## src/rtl/id_ex_stage_reg_if.sv

```systemverilog
// ID/EX stage register bus: ID-side operands and control in,
// registered EX-side fields, stall and bubble count out.
interface id_ex_stage_reg_if #(
  parameter int DATA_W = 32,
  parameter int REG_AW = 5,
  parameter int CNT_W  = 16
);
  logic              id_valid;
  logic [REG_AW-1:0] id_rs;
  logic [REG_AW-1:0] id_rt;
  logic [REG_AW-1:0] id_rd;
  logic              id_uses_rt;
  logic [DATA_W-1:0] id_rd1;
  logic [DATA_W-1:0] id_rd2;
  logic [DATA_W-1:0] id_imm;
  logic              id_ctl_reg_write;
  logic              id_ctl_mem_read;
  logic              id_ctl_mem_write;
  logic              id_ctl_mem_to_reg;
  logic              id_ctl_alu_src;
  logic              id_ctl_reg_dst;
  logic [3:0]        id_ctl_alu_op;
  logic              wb_reg_write;
  logic [REG_AW-1:0] wb_addr;
  logic [DATA_W-1:0] wb_data;
  logic              flush;
  logic              ex_stall;
  logic              stall;
  logic              id_ex_valid;
  logic [REG_AW-1:0] id_ex_rs;
  logic [REG_AW-1:0] id_ex_rt;
  logic [REG_AW-1:0] id_ex_write_reg_addr;
  logic [DATA_W-1:0] id_ex_rd1;
  logic [DATA_W-1:0] id_ex_rd2;
  logic [DATA_W-1:0] id_ex_imm;
  logic              id_ex_reg_write;
  logic              id_ex_mem_read;
  logic              id_ex_mem_write;
  logic              id_ex_mem_to_reg;
  logic              id_ex_alu_src;
  logic [3:0]        id_ex_alu_op;
  logic [CNT_W-1:0]  bubble_cnt;

  modport master (
    output id_valid, id_rs, id_rt, id_rd,
    output id_uses_rt, id_rd1, id_rd2, id_imm,
    output id_ctl_reg_write, id_ctl_mem_read,
    output id_ctl_mem_write, id_ctl_mem_to_reg,
    output id_ctl_alu_src, id_ctl_reg_dst,
    output id_ctl_alu_op,
    output wb_reg_write, wb_addr, wb_data,
    output flush, ex_stall,
    input  stall, id_ex_valid,
    input  id_ex_rs, id_ex_rt,
    input  id_ex_write_reg_addr,
    input  id_ex_rd1, id_ex_rd2, id_ex_imm,
    input  id_ex_reg_write, id_ex_mem_read,
    input  id_ex_mem_write, id_ex_mem_to_reg,
    input  id_ex_alu_src, id_ex_alu_op,
    input  bubble_cnt
  );

  modport slave (
    input  id_valid, id_rs, id_rt, id_rd,
    input  id_uses_rt, id_rd1, id_rd2, id_imm,
    input  id_ctl_reg_write, id_ctl_mem_read,
    input  id_ctl_mem_write, id_ctl_mem_to_reg,
    input  id_ctl_alu_src, id_ctl_reg_dst,
    input  id_ctl_alu_op,
    input  wb_reg_write, wb_addr, wb_data,
    input  flush, ex_stall,
    output stall, id_ex_valid,
    output id_ex_rs, id_ex_rt,
    output id_ex_write_reg_addr,
    output id_ex_rd1, id_ex_rd2, id_ex_imm,
    output id_ex_reg_write, id_ex_mem_read,
    output id_ex_mem_write, id_ex_mem_to_reg,
    output id_ex_alu_src, id_ex_alu_op,
    output bubble_cnt
  );
endinterface

```

## src/rtl/id_ex_stage_reg.sv

```systemverilog
// ID/EX pipeline register with load-use hazard
// detection, WB bypass and saturating bubble count.
module id_ex_stage_reg #(
  parameter int DATA_W = 32,
  parameter int REG_AW = 5,
  parameter int CNT_W  = 16
) (
  input logic         clk,
  input logic         rst_n,
  id_ex_stage_reg_if.slave bus
);

  typedef struct packed {
    logic              valid;
    logic [REG_AW-1:0] rs;
    logic [REG_AW-1:0] rt;
    logic [REG_AW-1:0] wra;
    logic [DATA_W-1:0] rd1;
    logic [DATA_W-1:0] rd2;
    logic [DATA_W-1:0] imm;
    logic              reg_write;
    logic              mem_read;
    logic              mem_write;
    logic              mem_to_reg;
    logic              alu_src;
    logic [3:0]        alu_op;
  } id_ex_t;

  id_ex_t           q;
  id_ex_t           cap;
  logic [CNT_W-1:0] cnt;
  logic             hz;
  logic             byp1;
  logic             byp2;
  logic             wb_hit;

  // load in EX whose destination is read by the ID instruction
  always_comb begin
    hz = 1'b0;
    if (q.valid && q.mem_read && (q.wra != '0)
        && bus.id_valid) begin
      hz = (q.wra == bus.id_rs)
         | (bus.id_uses_rt & (q.wra == bus.id_rt));
    end
  end

  assign bus.stall = rst_n & ~bus.flush
                   & (bus.ex_stall | hz);

  assign wb_hit = bus.wb_reg_write
                & (bus.wb_addr != '0);
  assign byp1 = wb_hit & (bus.wb_addr == bus.id_rs);
  assign byp2 = wb_hit & (bus.wb_addr == bus.id_rt);

  // next-capture bundle from ID with WB bypass applied
  always_comb begin
    cap            = '0;
    cap.valid      = bus.id_valid;
    cap.rs         = bus.id_rs;
    cap.rt         = bus.id_rt;
    cap.wra        = bus.id_ctl_reg_dst ? bus.id_rd
                                        : bus.id_rt;
    cap.rd1        = byp1 ? bus.wb_data : bus.id_rd1;
    cap.rd2        = byp2 ? bus.wb_data : bus.id_rd2;
    cap.imm        = bus.id_imm;
    cap.reg_write  = bus.id_ctl_reg_write;
    cap.mem_read   = bus.id_ctl_mem_read;
    cap.mem_write  = bus.id_ctl_mem_write;
    cap.mem_to_reg = bus.id_ctl_mem_to_reg;
    cap.alu_src    = bus.id_ctl_alu_src;
    cap.alu_op     = bus.id_ctl_alu_op;
  end

  // flush > hold > hazard bubble > capture
  always_ff @(posedge clk or negedge rst_n) begin
    if (!rst_n) begin
      q   <= '0;
      cnt <= '0;
    end else if (bus.flush) begin
      q <= '0;
    end else if (bus.ex_stall) begin
      q <= q;
    end else if (hz) begin
      q <= '0;
      if (cnt != '1) cnt <= cnt + CNT_W'(1);
    end else begin
      q <= cap;
    end
  end

  assign bus.id_ex_valid          = q.valid;
  assign bus.id_ex_rs             = q.rs;
  assign bus.id_ex_rt             = q.rt;
  assign bus.id_ex_write_reg_addr = q.wra;
  assign bus.id_ex_rd1            = q.rd1;
  assign bus.id_ex_rd2            = q.rd2;
  assign bus.id_ex_imm            = q.imm;
  assign bus.id_ex_reg_write      = q.reg_write;
  assign bus.id_ex_mem_read       = q.mem_read;
  assign bus.id_ex_mem_write      = q.mem_write;
  assign bus.id_ex_mem_to_reg     = q.mem_to_reg;
  assign bus.id_ex_alu_src        = q.alu_src;
  assign bus.id_ex_alu_op         = q.alu_op;
  assign bus.bubble_cnt           = cnt;

endmodule

```

## src/flat_wrapper.sv

```systemverilog
// flat-port wrapper written by rule: the top's interface ports become plain ports
module id_ex_stage_reg_flat 
#(
  parameter int DATA_W = 32,
  parameter int REG_AW = 5,
  parameter int CNT_W  = 16
)
  (clk, rst_n, bus_id_valid, bus_id_rs, bus_id_rt, bus_id_rd, bus_id_uses_rt, bus_id_rd1, bus_id_rd2, bus_id_imm, bus_id_ctl_reg_write, bus_id_ctl_mem_read, bus_id_ctl_mem_write, bus_id_ctl_mem_to_reg, bus_id_ctl_alu_src, bus_id_ctl_reg_dst, bus_id_ctl_alu_op, bus_wb_reg_write, bus_wb_addr, bus_wb_data, bus_flush, bus_ex_stall, bus_stall, bus_id_ex_valid, bus_id_ex_rs, bus_id_ex_rt, bus_id_ex_write_reg_addr, bus_id_ex_rd1, bus_id_ex_rd2, bus_id_ex_imm, bus_id_ex_reg_write, bus_id_ex_mem_read, bus_id_ex_mem_write, bus_id_ex_mem_to_reg, bus_id_ex_alu_src, bus_id_ex_alu_op, bus_bubble_cnt);
  id_ex_stage_reg_if #(.DATA_W(DATA_W), .REG_AW(REG_AW), .CNT_W(CNT_W)) bus_i ();
  input logic clk;
  input logic rst_n;
  input wire logic [$bits(bus_i.id_valid)-1:0] bus_id_valid;
  input wire logic [$bits(bus_i.id_rs)-1:0] bus_id_rs;
  input wire logic [$bits(bus_i.id_rt)-1:0] bus_id_rt;
  input wire logic [$bits(bus_i.id_rd)-1:0] bus_id_rd;
  input wire logic [$bits(bus_i.id_uses_rt)-1:0] bus_id_uses_rt;
  input wire logic [$bits(bus_i.id_rd1)-1:0] bus_id_rd1;
  input wire logic [$bits(bus_i.id_rd2)-1:0] bus_id_rd2;
  input wire logic [$bits(bus_i.id_imm)-1:0] bus_id_imm;
  input wire logic [$bits(bus_i.id_ctl_reg_write)-1:0] bus_id_ctl_reg_write;
  input wire logic [$bits(bus_i.id_ctl_mem_read)-1:0] bus_id_ctl_mem_read;
  input wire logic [$bits(bus_i.id_ctl_mem_write)-1:0] bus_id_ctl_mem_write;
  input wire logic [$bits(bus_i.id_ctl_mem_to_reg)-1:0] bus_id_ctl_mem_to_reg;
  input wire logic [$bits(bus_i.id_ctl_alu_src)-1:0] bus_id_ctl_alu_src;
  input wire logic [$bits(bus_i.id_ctl_reg_dst)-1:0] bus_id_ctl_reg_dst;
  input wire logic [$bits(bus_i.id_ctl_alu_op)-1:0] bus_id_ctl_alu_op;
  input wire logic [$bits(bus_i.wb_reg_write)-1:0] bus_wb_reg_write;
  input wire logic [$bits(bus_i.wb_addr)-1:0] bus_wb_addr;
  input wire logic [$bits(bus_i.wb_data)-1:0] bus_wb_data;
  input wire logic [$bits(bus_i.flush)-1:0] bus_flush;
  input wire logic [$bits(bus_i.ex_stall)-1:0] bus_ex_stall;
  output wire logic [$bits(bus_i.stall)-1:0] bus_stall;
  output wire logic [$bits(bus_i.id_ex_valid)-1:0] bus_id_ex_valid;
  output wire logic [$bits(bus_i.id_ex_rs)-1:0] bus_id_ex_rs;
  output wire logic [$bits(bus_i.id_ex_rt)-1:0] bus_id_ex_rt;
  output wire logic [$bits(bus_i.id_ex_write_reg_addr)-1:0] bus_id_ex_write_reg_addr;
  output wire logic [$bits(bus_i.id_ex_rd1)-1:0] bus_id_ex_rd1;
  output wire logic [$bits(bus_i.id_ex_rd2)-1:0] bus_id_ex_rd2;
  output wire logic [$bits(bus_i.id_ex_imm)-1:0] bus_id_ex_imm;
  output wire logic [$bits(bus_i.id_ex_reg_write)-1:0] bus_id_ex_reg_write;
  output wire logic [$bits(bus_i.id_ex_mem_read)-1:0] bus_id_ex_mem_read;
  output wire logic [$bits(bus_i.id_ex_mem_write)-1:0] bus_id_ex_mem_write;
  output wire logic [$bits(bus_i.id_ex_mem_to_reg)-1:0] bus_id_ex_mem_to_reg;
  output wire logic [$bits(bus_i.id_ex_alu_src)-1:0] bus_id_ex_alu_src;
  output wire logic [$bits(bus_i.id_ex_alu_op)-1:0] bus_id_ex_alu_op;
  output wire logic [$bits(bus_i.bubble_cnt)-1:0] bus_bubble_cnt;
  assign bus_i.id_valid = bus_id_valid;
  assign bus_i.id_rs = bus_id_rs;
  assign bus_i.id_rt = bus_id_rt;
  assign bus_i.id_rd = bus_id_rd;
  assign bus_i.id_uses_rt = bus_id_uses_rt;
  assign bus_i.id_rd1 = bus_id_rd1;
  assign bus_i.id_rd2 = bus_id_rd2;
  assign bus_i.id_imm = bus_id_imm;
  assign bus_i.id_ctl_reg_write = bus_id_ctl_reg_write;
  assign bus_i.id_ctl_mem_read = bus_id_ctl_mem_read;
  assign bus_i.id_ctl_mem_write = bus_id_ctl_mem_write;
  assign bus_i.id_ctl_mem_to_reg = bus_id_ctl_mem_to_reg;
  assign bus_i.id_ctl_alu_src = bus_id_ctl_alu_src;
  assign bus_i.id_ctl_reg_dst = bus_id_ctl_reg_dst;
  assign bus_i.id_ctl_alu_op = bus_id_ctl_alu_op;
  assign bus_i.wb_reg_write = bus_wb_reg_write;
  assign bus_i.wb_addr = bus_wb_addr;
  assign bus_i.wb_data = bus_wb_data;
  assign bus_i.flush = bus_flush;
  assign bus_i.ex_stall = bus_ex_stall;
  assign bus_stall = bus_i.stall;
  assign bus_id_ex_valid = bus_i.id_ex_valid;
  assign bus_id_ex_rs = bus_i.id_ex_rs;
  assign bus_id_ex_rt = bus_i.id_ex_rt;
  assign bus_id_ex_write_reg_addr = bus_i.id_ex_write_reg_addr;
  assign bus_id_ex_rd1 = bus_i.id_ex_rd1;
  assign bus_id_ex_rd2 = bus_i.id_ex_rd2;
  assign bus_id_ex_imm = bus_i.id_ex_imm;
  assign bus_id_ex_reg_write = bus_i.id_ex_reg_write;
  assign bus_id_ex_mem_read = bus_i.id_ex_mem_read;
  assign bus_id_ex_mem_write = bus_i.id_ex_mem_write;
  assign bus_id_ex_mem_to_reg = bus_i.id_ex_mem_to_reg;
  assign bus_id_ex_alu_src = bus_i.id_ex_alu_src;
  assign bus_id_ex_alu_op = bus_i.id_ex_alu_op;
  assign bus_bubble_cnt = bus_i.bubble_cnt;
  id_ex_stage_reg #(.DATA_W(DATA_W), .REG_AW(REG_AW), .CNT_W(CNT_W)) u_core (.clk(clk), .rst_n(rst_n), .bus(bus_i));
endmodule
```

## config.mk

```make
export PLATFORM = asap7
export DESIGN_NAME = id_ex_stage_reg_flat
export DESIGN_NICKNAME = d
export VERILOG_FILES = /design/src/rtl/id_ex_stage_reg_if.sv /design/src/rtl/id_ex_stage_reg.sv /design/src/flat_wrapper.sv
export SDC_FILE = /design/constraint.sdc
export NUM_CORES = 1
export LEC_CHECK = 0
export ABC_AREA = 1
export BUFFER_PORTS_ARGS = -buffer_cell BUFx2_ASAP7_75t_R
export CORE_AREA = 1 1 17.3 17.5
export CORNER = WC
export DETAILED_ROUTE_END_ITERATION = 10
export DIE_AREA = 0 0 18.3 18.5
export GPL_TIMING_DRIVEN = 1
export PLACE_DENSITY = 0.83
export SLEW_MARGIN = 40
export SYNTH_ARGS = -nofsm -noshare
export SYNTH_HDL_FRONTEND = slang
export SYNTH_SLANG_ARGS = --single-unit
```

## constraint.sdc

```tcl
# times in ps, capacitances in fF
create_clock -name clk -period 446 [get_ports clk]
set_clock_uncertainty 5 [all_clocks]
set_input_delay 44.6 -clock clk [delete_from_list [all_inputs] [get_ports clk]]
set_output_delay 44.6 -clock clk [all_outputs]
set_load 0.5 [all_outputs]
```

Yosys cells after proc, flatten, opt, wreduce, memory -nomap -nowiden
Index checks and enable logic that the tools add are counted.
{"block": "op_classes", "n_addsub": 1, "mul": 0, "div_mod_pow": 0, "order_cmp": 0, "eq_ne": 6, "shifts": 0, "mux": 7, "bitwise": 10, "n_reduce_logical": 6}
{"operator": "$mux 121", "n": 3}
{"operator": "$mux 32", "n": 2}
{"operator": "$eq 5x5->1", "n": 4}
{"operator": "$add 16x1->16 const B", "n": 1}
{"operator": "$ne 16x16->1 const B", "n": 1}
{"operator": "$reduce_bool 5->1", "n": 2}
{"operator": "$and 1x1->1", "n": 6}
{"operator": "$mux 5", "n": 1}
{"operator": "$reduce_and 4->1", "n": 1}
{"operator": "$logic_and 1x1->1", "n": 3}
{"operator": "$ne 2x2->1 const B", "n": 1}
{"operator": "$not 1->1", "n": 2}
{"operator": "$or 1x1->1", "n": 2}
{"operator": "$mux 1", "n": 1}
{"block": "totals", "reg_bits": 137, "latchBits": 0, "ram_bits": 0, "romBits": 0, "input_bits": 165, "out_inout_bits": 138, "word_cells": 44, "n_memories": 0}

Logic depth before layout (Yosys ltp)
Gate-level depths: netlist of the first run.
{"block": "logic_depth", "depth_word": 7, "depth_mapped": 10, "depth_no_buf": 8}

Least setup slack after synthesis of the first run
Ideal clock, no wire load.
{"block": "synth_path", "path_kind": "reg-to-reg", "from": "reg u_core.cnt[0] (netlist: u_core.bus.bubble_cnt[0])", "to": "reg u_core.cnt[10] (netlist: u_core.bus.bubble_cnt[10])", "setup_ps": 36.4, "t_arrival_ps": 415.8, "required_ps": 404.6, "slack_ps": -11.2, "path_stages_with_launch": 10, "path_buffers": 1, "period_less_slack_ps": 457.2, "cell_sequence": "DFFASRHQNx1 -> NOR2x2 -> NAND3x2 -> NOR3x2 -> NAND2x2 -> NOR2x2 -> INVx2 -> NAND2x2 -> BUFx12f -> OAI21x1"}
{"block": "synth_via", "elab_chain_cells": 2, "word_cells_on_any_way": 3, "classes_between": "add/sub: 1; eq/ne: 1; reduce/logical: 1"}
{"element": "from (decl)", "line": "id_ex_stage_reg.sv:31", "text": "logic [CNT_W-1:0] cnt;"}
{"element": "from (signal assigned)", "line": "id_ex_stage_reg.sv:85", "text": "if (cnt != '1) cnt <= cnt + CNT_W'(1);"}
{"element": "parallel branches: the longest is 2 deep, another holds $add 16x1->16"}
Several ways; the timed one is not identified.
A chain may end at the register's enable or synchronous reset.

Worst setup path in the final report of the first run
{"block": "layout_path", "from": "reg u_core.q (netlist bit u_core.bus.id_ex_write_reg_addr[1])", "to": "out bus_stall"}
{"block": "layout_via", "elab_chain_cells": 6, "word_cells_on_any_way": 10, "classes_between": "eq/ne: 2; mux: 1; bitwise: 4; reduce/logical: 3"}
{"element": "from (decl)", "line": "id_ex_stage_reg.sv:29", "text": "id_ex_t q;"}
{"element": "from (signal assigned)", "line": "id_ex_stage_reg.sv:82", "text": "q <= q;"}
{"element": "from (signal assigned)", "line": "id_ex_stage_reg.sv:87", "text": "q <= cap;"}
{"element": "$eq 5x5->1 / $reduce_bool 5->1 (equally long branches)", "line": "id_ex_stage_reg.sv:43, id_ex_stage_reg.sv:40"}
{"element": "$and 1x1->1 / $logic_and 1x1->1 (equally long branches)", "line": "id_ex_stage_reg.sv:43, id_ex_stage_reg.sv:40"}
{"element": "$or 1x1->1 / $logic_and 1x1->1 (equally long branches)", "line": "id_ex_stage_reg.sv:43, id_ex_stage_reg.sv:41"}
{"element": "$mux 1 *", "line": "id_ex_stage_reg.sv:40", "text": "if (q.valid && q.mem_read && (q.wra != '0)"}
{"element": "$or 1x1->1 *", "line": "id_ex_stage_reg.sv:48", "text": "& (bus.ex_stall | hz);"}
{"element": "$and 1x1->1 *", "line": "id_ex_stage_reg.sv:48"}
{"element": "to (decl)", "line": "flat_wrapper.sv:32", "text": "output wire logic [$bits(bus_i.stall)-1:0] bus_stall;"}
Mark *: on every way between the ends. The rest lies on a longest branch, timed or not.

==> results.ini, run 1 <==
[drt]
first_iter_violations = 159
postRouteAntennaNets = 0
wl_per_cell_um = 2.10
drc_errors = 0
num_vias = 11661
vias_per_cell = 6.19
drt_wl_total_um = 3950
drt_first_pass_iters = 4

[synthesis]
syn-instance-count = 864
yosysSeqAreaShare = 0.441
synth_area_per_cell_um2 = 0.136
ys_warn_count = 1
synth_area_um2 = 118
synth_cell_types = 29
ys_ff_latch = 137

[grt]
grt.overflow.total = 0
grt_pass1_wl_um = 5620
grt_pass1_vias = 11059
grt_use_total = 0.130
grt_max_degree = 39

[power_and_ir_drop]
swShare = 0.344
ir_drop_mv = 2.94
p_comb_frac = 0.290
powerDensity_nw_per_um2 = 3620
pwr-share-clk = 0.405
seqPwrFrac = 0.305
p_switching_uw = 238
p_int_uw = 453
p_leak_uw = 2.17

[timing]
holdWs_ps = 0.0345
min_period_ps = 522
worst_slew_pin_slew_ps = 147
fin_ws_ps = -75.8
setup-violations-final = 138
grt_setup_unrepaired = true
period_share = 1.17
slew_headroom = 0.540
max_freq_mhz = 1920
maxSlewViolCount = 0
hold_viol_final = 0

[run]
max-cap-violations = 0

[placed_design]
io_buffers = 302
gp_routability_congestion = 0.563
dp_hpwl_um = 2270
place_area_um2 = 150

[critical_path]
path_cells = BUFx3, XNOR2x2, NOR2x1, NAND3x1, AOI21x1, OA211x2, BUFx3
r2r-end = u_core.bus.id_ex_rd2[22]
crit_family = flip-flops
slowest_stage = DFFASRHQNx1
r2r_cells = 11
cp.arrival_ps = 472
cp.required_ps = 396
slowest_delay_ps = 115
cp_num_buf_inv = 2
startpoint_type = flop
critical_path.max_fanout = 4
crit_top_cell = BUFx3
r2r_slack_ps = -58
critPathKind = reg2out
endpoint_kind = primary output
reg2reg_from = u_core.bus.id_ex_write_reg_addr[3]

[clock_network]
cts_buffers = 17
clock_sinks = 137
clk_path_buf_depth = 2
clk_pin_slew_worst_paths_ps = 28
h-tree-depth = 4
cts_tree = built
clock_latency_ps = 126
root_buffer = BUFx4

[worst_hold_path]
worstHoldStart = bus_wb_data[14]
hold_path_end = u_core.bus.id_ex_rd2[14]
min_path_type = in2reg
hold_path_depth = 6

[floorplanning]
coreArea_um2 = 263
io_pins = 303
die_x_um = 18.3
die_height_um = 18.5
initial_core_util = 0.447
row_count = 60
die-area_um2 = 339

[final_layout]
nets = 1915
area_delta_synth_final_pct = 62.6
utilization = 0.727
drive_gt1_frac = 0.491
antenna_cells = 0
fin_area_um2 = 191

[status]
status = finished, violations left
violations = setup timing

power groups by stage:
stage | clock [uW] | combinational, uW | sequential, uW
CTS | 280 | 182 | 211
floorplan | 0 | 78.0 | 214
detailed placement | 0 | 135 | 215
global placement | 0 | 131 | 215
global route | 290 | 210 | 212
finish | 281 | 201 | 211
stage by stage:
step / instances / power, uW / TNS [ps] / worst slack, ps
floorplan: 1000 / 292 / -94.7 / -9.47
global placement: 1415 / 345 / -11.7 / -1.60
detailed placement: 1419 / 349 / -585 / -15.7
CTS: 1785 / 672 / -3936 / -70.6
global route: 1883 / 711 / -6824 / -92.2
finish: 1883 / 694 / -5351 / -75.8
cells in the final DEF, fill, tap and decap left out, types with 4 or more instances in the layout:
master / Yosys / routed
AND3x1: 4 / 4
AOI21x1: 4 / 4
BUFx10: 0 / 16
BUFx12f: 1 / 12
BUFx16f: 0 / 4
BUFx2: 27 / 714
BUFx3: 4 / 10
BUFx5: 0 / 4
BUFx6f: 10 / 27
DFFASRHQNx1: 137 / 137
INVx1: 230 / 228
INVx5: 0 / 5
NAND2x1: 144 / 142
NAND2x2: 3 / 8
NAND3x1: 6 / 6
NOR2x1: 19 / 17
NOR2x2: 2 / 4
OA21x2: 6 / 6
OAI21x1: 158 / 158
OAI22x1: 57 / 57
TIEHIx1: 1 / 137
XNOR2x2: 6 / 6
XOR2x2: 28 / 28
tightest hold or removal path, stage by stage:
cell     delay (ps)
BUFx2            23
INVx1            19
NAND2x1          17
OAI21x1          10
BUFx2            24
OAI21x1          12
synthesized netlist by cell type (all sizes together):
cell type / instances / area share
AND2: 1 / 0.00074
XOR2: 28 / 0.038
AOI21: 4 / 0.0040
OR2: 2 / 0.0015
DFFASRHQN: 137 / 0.44
AO21: 3 / 0.0022
TIEHI: 1 / 0.00037
OA211: 1 / 0.00099
OAI21: 158 / 0.16
XNOR2: 6 / 0.0082
NOR2: 21 / 0.017
OAI22: 57 / 0.071
OA21: 6 / 0.0052
NAND2: 147 / 0.11
NOR3: 3 / 0.0052
NAND3: 7 / 0.011
INV: 231 / 0.086
OR3: 3 / 0.0022
AND3: 4 / 0.0030
BUF: 44 / 0.036
kinds of logic (layout without fill, tap and decap cells):
| group | count (synthesis) | after routing | synth area share |
|---|---|---|---|
| AO/OA/AOI/OAI | 229 | 229 | 0.239 |
| XOR/XNOR | 34 | 34 | 0.0463 |
| buffers and inverters | 275 | 1035 | 0.122 |
| flip-flops | 137 | 137 | 0.441 |
| other | 1 | 137 | 0.000371 |
| AND/OR/NAND/NOR | 188 | 191 | 0.151 |
timing repair:
action	CTS	global route
setup buffers	18	10
hold buffers	300	91
pin swaps	53	35
endpoints found under the hold margin	164	82
cloned	16	2
gates resized for setup	61	25
endpoints found under the setup margin	103	138
layout make-up:
cell class | count | area, um2
Clock inverter | 13 | 2.19
Fill cell | 1056 | 71.8
Timing Repair Buffer | 772 | 62.0
Tap cell | 120 | 3.50
Multi-Input combinational cell | 454 | 52.1
Inverter | 231 | 10.2
Tie cell | 137 | 5.99
Sequential cell | 137 | 51.9
Clock buffer | 19 | 3.62
metal layers:
| layer | wire (um) | global-route usage |
|---|---|---|
| M2 | 1090 | 0.242 |
| M3 | 2150 | 0.291 |
| M4 | 407 | 0.0411 |
| M5 | 305 | 0.0600 |
| M6 | 0 | 0 |
| M7 | 0 | 0 |
how the worst max path moves through the flow:
stage                                                  start                   endpoint  slack [ps]  cells after the start
after CTS                 u_core.bus.id_ex_write_reg_addr[1]                  bus_stall         -71                      7
after floorplan                     u_core.bus.bubble_cnt[0]  u_core.bus.bubble_cnt[10]          -9                      9
after detailed placement  u_core.bus.id_ex_write_reg_addr[2]    u_core.bus.id_ex_rd2[4]         -16                      7
after global placement    u_core.bus.id_ex_write_reg_addr[2]    u_core.bus.id_ex_rd2[7]          -2                      7
final                     u_core.bus.id_ex_write_reg_addr[1]                  bus_stall         -76                      7
after global routing      u_core.bus.id_ex_write_reg_addr[1]                  bus_stall         -92                      7
No activity file was read; power rests on OpenSTA's default activity.
==> run 2, diff against run 1 <==
- CORE_AREA: 1 1 17.3 17.5 -> 1.2 1.2 17.5 17.7
- DIE_AREA: 0 0 18.3 18.5 -> 0 0 18.7 18.9
- SKIP_CTS_REPAIR_TIMING: not set -> 1
==> run 2 against run 1 <==
Effect of this change:
- the run ends with hold timing, setup timing unresolved
- total power is 2.7% lower
- clock power shrank 2%
- hold slack worse by 49 ps
- cell area is 3.7% lower
- non-clock buffer count is 96 lower
- critical path depth stayed put
- setup slack worse by 5.4 ps
- sequential power about the same
- via count fell by 4.0%
- utilization decreased by 2.7 points
- first-iteration DRC count rose by 4.4%
- register-to-register slack got worse by 12 ps
- critical endpoint unchanged
==> results.ini, run 2 (synthesis gave the netlist of run 1 again) <==
[floorplanning]
row_count = 60  ; unchanged
die-area_um2 = 353  ; +4.4%
io_pins = 303  ; unchanged
initial_core_util = 0.447  ; unchanged
die_x_um = 18.7  ; +2.2%
die_height_um = 18.9  ; +2.2%
coreArea_um2 = 263  ; unchanged

[placed_design]
place_area_um2 = 150  ; -0.25%
dp_hpwl_um = 2310  ; +1.9%
gp_routability_congestion = 0.580  ; +2.9%
io_buffers = 302  ; unchanged
pre_cts_slack_ps = -10.1  ; +5.57 ps

[clock_network]
clock_latency_ps = 125  ; about the same
cts_tree = built
clk_pin_slew_worst_paths_ps = 24  ; -3 ps
h-tree-depth = 4  ; unchanged
clock_sinks = 137  ; unchanged
cts_buffers = 17  ; unchanged
root_buffer = BUFx4
clk_path_buf_depth = 2  ; unchanged

[grt]
grt_pass1_vias = 8787  ; -21%
grt_pass1_wl_um = 4510  ; -20%
grt_max_degree = 38  ; -2.6%
grtUsagem4 = 0.0413  ; +0.000229
top_usage_layer = M2
grt_use_m2 = 0.204  ; -0.0371
grt.overflow.total = 0  ; unchanged
gr-usage-m3 = 0.195  ; -0.0964
grt_use_total = 0.0990  ; -0.0311

[timing]
fin_ws_ps = -81.2  ; -5.43 ps
setup-violations-final = 138  ; unchanged
period_share = 1.18  ; +0.0122
hold_viol_final = 45  ; +45
worst_slew_pin_slew_ps = 210  ; +62.8 ps
holdWs_ps = -49.3  ; -49.4 ps
maxSlewViolCount = 0  ; unchanged
min_period_ps = 527  ; +5.43 ps
max_freq_mhz = 1900  ; -1.0%
slew_headroom = 0.344  ; -0.196
grt_setup_unrepaired = true

[status]
status = finished, violations left
violations = hold timing, setup timing

[critical_path]
cp.required_ps = 396  ; about the same
critical_path.max_fanout = 4  ; unchanged
critPathKind = reg2out
startpoint_type = flop
endpoint_kind = primary output
cp.arrival_ps = 478  ; +5 ps

[final_layout]
nFillCells = 1082  ; +2.5%
multi_input_area_um2 = 51.8  ; -0.45%
final_common_cell = BUFx2
nets = 1817  ; -5.1%
drive_gt1_frac = 0.461  ; -0.0300
area_delta_synth_final_pct = 56.6
antenna_cells = 0  ; unchanged
seqCellArea_um2 = 51.9  ; unchanged
fin_area_um2 = 184  ; -3.7%
final_cell_mix = BUFx2, INVx1, OAI21x1

[drt]
first_iter_violations = 166  ; +4.4%
postRouteAntennaNets = 0  ; unchanged
drc_errors = 0  ; unchanged
drt_wl_total_um = 3710  ; -6.2%
wl_per_cell_um = 2.08  ; -1.1%
drt_first_pass_iters = 4  ; unchanged
vias_per_cell = 6.27  ; +1.3%
num_vias = 11196  ; -4.0%

[run]
max-cap-violations = 0  ; unchanged

[power_and_ir_drop]
p_leak_uw = 2.10  ; -3.4%
powerDensity_nw_per_um2 = 3660  ; +1.1%
ir_drop_mv = 2.32  ; -21%

[worst_hold_path]
min_path_type = in2reg

[run 2: layout make-up]
type                            count  share of cell area
Clock buffer                       21              0.0206
Clock inverter                     11             0.00704
Inverter                          231              0.0551
Multi-Input combinational cell    452               0.281
Sequential cell                   137               0.282
Tap cell                          120              0.0190
Tie cell                          137              0.0325
Timing Repair Buffer              676               0.303
[run 2: worst paths after layout]
path,start,end,slack [ps],cells past startpoint
max in group asynchronous,rst_n,u_core.bus.id_ex_rd2[17],300,7
setup reg to reg,u_core.bus.id_ex_write_reg_addr[2],u_core.bus.id_ex_rt[1],-70,10
hold / removal,bus_id_rd1[0],u_core.bus.id_ex_rd1[0],-49,3
setup / recovery,u_core.bus.id_ex_write_reg_addr[3],bus_stall,-81,7
hold reg to reg,u_core.bus.id_ex_mem_write,u_core.bus.id_ex_mem_write,77,1
min in group asynchronous,rst_n,u_core.bus.id_ex_rd1[16],12,5
[run 2: critical path, stage by stage, from the launching register on]
cell         delay, ps
DFFASRHQNx1        112
BUFx3               44
XNOR2x2             48
NOR2x1              22
NAND3x1             24
AOI21x1             21
OA211x2             51
BUFx3               31
[run 2: power by group]
group          leakage, uW  switching [uW]  internal, uW
clock               0.0951             126           148
combinational         1.73            90.3          97.8
sequential           0.275            8.49           202
[run 2: per-layer routing]
layer | routed length [um] | part of all wire
M2 | 1070 | 0.29
M3 | 1920 | 0.52
M4 | 483 | 0.13
M5 | 236 | 0.064
M6 | 0 | 0
M7 | 0 | 0
[run 2: per-stage QoR]
stage	cells	setup TNS, ps	utilization	total power (uW)
2_1_floorplan	1000	-94.7	-	292
3_3_place_gp	1412	0	0.564	345
3_5_place_dp	1416	-477	0.568	349
4_1_cts	1448	-1547	0.588	620
5_1_grt	1785	-6057	0.700	694
6_report	1785	-4640	0.700	675
==> run 3, diff against run 2 <==
- SKIP_CTS_REPAIR_TIMING: 1 -> not set
==> run 3 against run 2 <==
Effect of this change:
- the flow finishes with violations (setup timing)
- register-to-register slack improved by 24 ps
- sequential power about the same
- first-iteration DRC count increased by 7.8%
- maximum frequency up 2.0%
- global-route usage increased by 2.6 points
- critical path type unchanged
- hold slack gained 52 ps
- cell area up 3.4%
- total power rose by 1.9%
- utilization rose by 2.4 points
- routed wire length rose by 6.1%
- count of clock-buffer cells in the layout stayed put
- via count rose by 3.4%
- largest cell class unchanged
==> results.ini, run 3 (synthesis gave the netlist of run 1 again) <==
[timing]
maxSlewViolCount = 0  ; unchanged
period_share = 1.16  ; -0.0228
grt_setup_unrepaired = true
worst_slew_pin_slew_ps = 172  ; -37.8 ps
setup-violations-final = 138  ; unchanged
slew_headroom = 0.462  ; +0.118
max_freq_mhz = 1930  ; +2.0%
hold_viol_final = 0  ; -100%
fin_ws_ps = -71.0  ; +10.2 ps
min_period_ps = 517  ; -10.2 ps

[grt]
grt_pass1_vias = 10965  ; +25%
top_usage_layer = M3
grtUsagem4 = 0.0438  ; +0.00255
grt.overflow.total = 0  ; unchanged
grt_use_total = 0.125  ; +0.0263
grt_max_degree = 38  ; unchanged
grt_use_m2 = 0.241  ; +0.0363
gr-usage-m3 = 0.277  ; +0.0817
grt_pass1_wl_um = 5670  ; +26%

[clock_network]
cts_tree = built
clk_path_buf_depth = 2  ; unchanged
h-tree-depth = 4  ; unchanged
clk_pin_slew_worst_paths_ps = 25  ; about the same
clock_sinks = 137  ; unchanged
root_buffer = BUFx4
clock_latency_ps = 124  ; about the same
cts_buffers = 17  ; unchanged

[placed_design]
dp_hpwl_um = 2310  ; unchanged
gp_routability_congestion = 0.580  ; unchanged
io_buffers = 302  ; unchanged
place_area_um2 = 150  ; unchanged

[critical_path]
critPathKind = reg2out
endpoint_kind = primary output
startpoint_type = flop
cp.arrival_ps = 467  ; -10 ps
cp.required_ps = 396  ; about the same
critical_path.max_fanout = 3  ; -1

[floorplanning]
die-area_um2 = 353  ; unchanged
row_count = 60  ; unchanged
coreArea_um2 = 263  ; unchanged
die_height_um = 18.9  ; unchanged
io_pins = 303  ; unchanged
die_x_um = 18.7  ; unchanged
initial_core_util = 0.447  ; unchanged

[final_layout]
utilization = 0.724  ; +0.0239
antenna_cells = 0  ; unchanged
fin_area_um2 = 191  ; +3.4%
area_delta_synth_final_pct = 61.9
final_common_cell = BUFx2
final_cell_mix = BUFx2, INVx1, OAI21x1
drive_gt1_frac = 0.488  ; +0.0271
nets = 1905  ; +4.8%

[worst_hold_path]
min_path_type = in2reg

[drt]
postRouteAntennaNets = 0  ; unchanged
wl_per_cell_um = 2.10  ; +1.1%
drc_errors = 0  ; unchanged
first_iter_violations = 179  ; +7.8%
vias_per_cell = 6.18  ; -1.5%
drt_wl_total_um = 3930  ; +6.1%
num_vias = 11572  ; +3.4%
drt_first_pass_iters = 4  ; unchanged

[power_and_ir_drop]
powerDensity_nw_per_um2 = 3610  ; -1.4%
p_total_uw = 688  ; +1.9%
p_leak_uw = 2.18  ; +3.7%
ir_drop_mv = 2.24  ; -3.2%

[status]
status = finished, violations left
violations = setup timing

[run]
max-cap-violations = 0  ; unchanged

run 3: where the power goes:
part           internal [uW]  total, uW  switching (uW)
registers                202        211            8.43
logic                    106        202            94.8
clock network            147        275             127
run 3: cell type report:
| cell class | count | area [um2] |
|---|---|---|
| tie cells | 137 | 5.99 |
| fillers | 1010 | 72.7 |
| well taps | 120 | 3.50 |
| clock buffers | 21 | 3.79 |
| repair buffers | 764 | 62.1 |
| inverters | 231 | 10.2 |
| clock inverters | 11 | 1.30 |
| multi-input cells | 452 | 51.8 |
| flip-flops and latches | 137 | 51.9 |
run 3: metal layers:
metal  part of all wire  vias to the layer above  routed length, um
M1                    -                     4244                  -
M2                 0.28                     6102               1120
M3                 0.53                      981               2100
M4                 0.12                      243                456
M5                0.065                        2                256
M6                    0                        0                  0
M7                    0                        -                  0
run 3: what timing repair did:
action | CTS | global route
hold endpoints to repair | 150 | 61
pin swaps | 58 | 39
setup buffers | 22 | 5
hold buffers | 300 | 88
gates resized for setup | 69 | 16
cloned | 16 | 1
setup endpoints to repair | 118 | 138
run 3: worst paths after layout:
path	start	endpoint	slack, ps	depth (start not counted)
worst min-delay path	bus_wb_data[25]	u_core.bus.id_ex_rd1[25]	3	6
min in group asynchronous	rst_n	u_core.bus.id_ex_rd2[7]	9	5
max in group asynchronous	rst_n	u_core.bus.id_ex_imm[8]	305	6
worst max register to register	u_core.bus.id_ex_write_reg_addr[3]	u_core.bus.id_ex_rd2[5]	-46	11
worst min register to register	u_core.bus.id_ex_alu_op[0]	u_core.bus.id_ex_alu_op[0]	78	1
worst max-delay path	u_core.bus.id_ex_write_reg_addr[1]	bus_stall	-71	7
run 3: worst max-delay path, cell delays in order (launching register included):
cell and delay, ps:
DFFASRHQNx1 109, BUFx3 43, XNOR2x2 45, NOR2x1 20, NAND3x1 23, AOI21x1 21, OA211x2 50, BUFx3 30
run 3: metrics by stage:
step	TNS (ps)	hold WS, ps	std cells	worst slack [ps]
finish	-3205	2.60	1873	-71.0
global route	-5235	0.949	1873	-87.8
CTS	-3175	-51.7	1786	-65.5
detailed placement	-477	61.1	1416	-10.1
global placement	0	61.2	1412	0.229
floorplan	-94.7	11.4	1000	-9.47
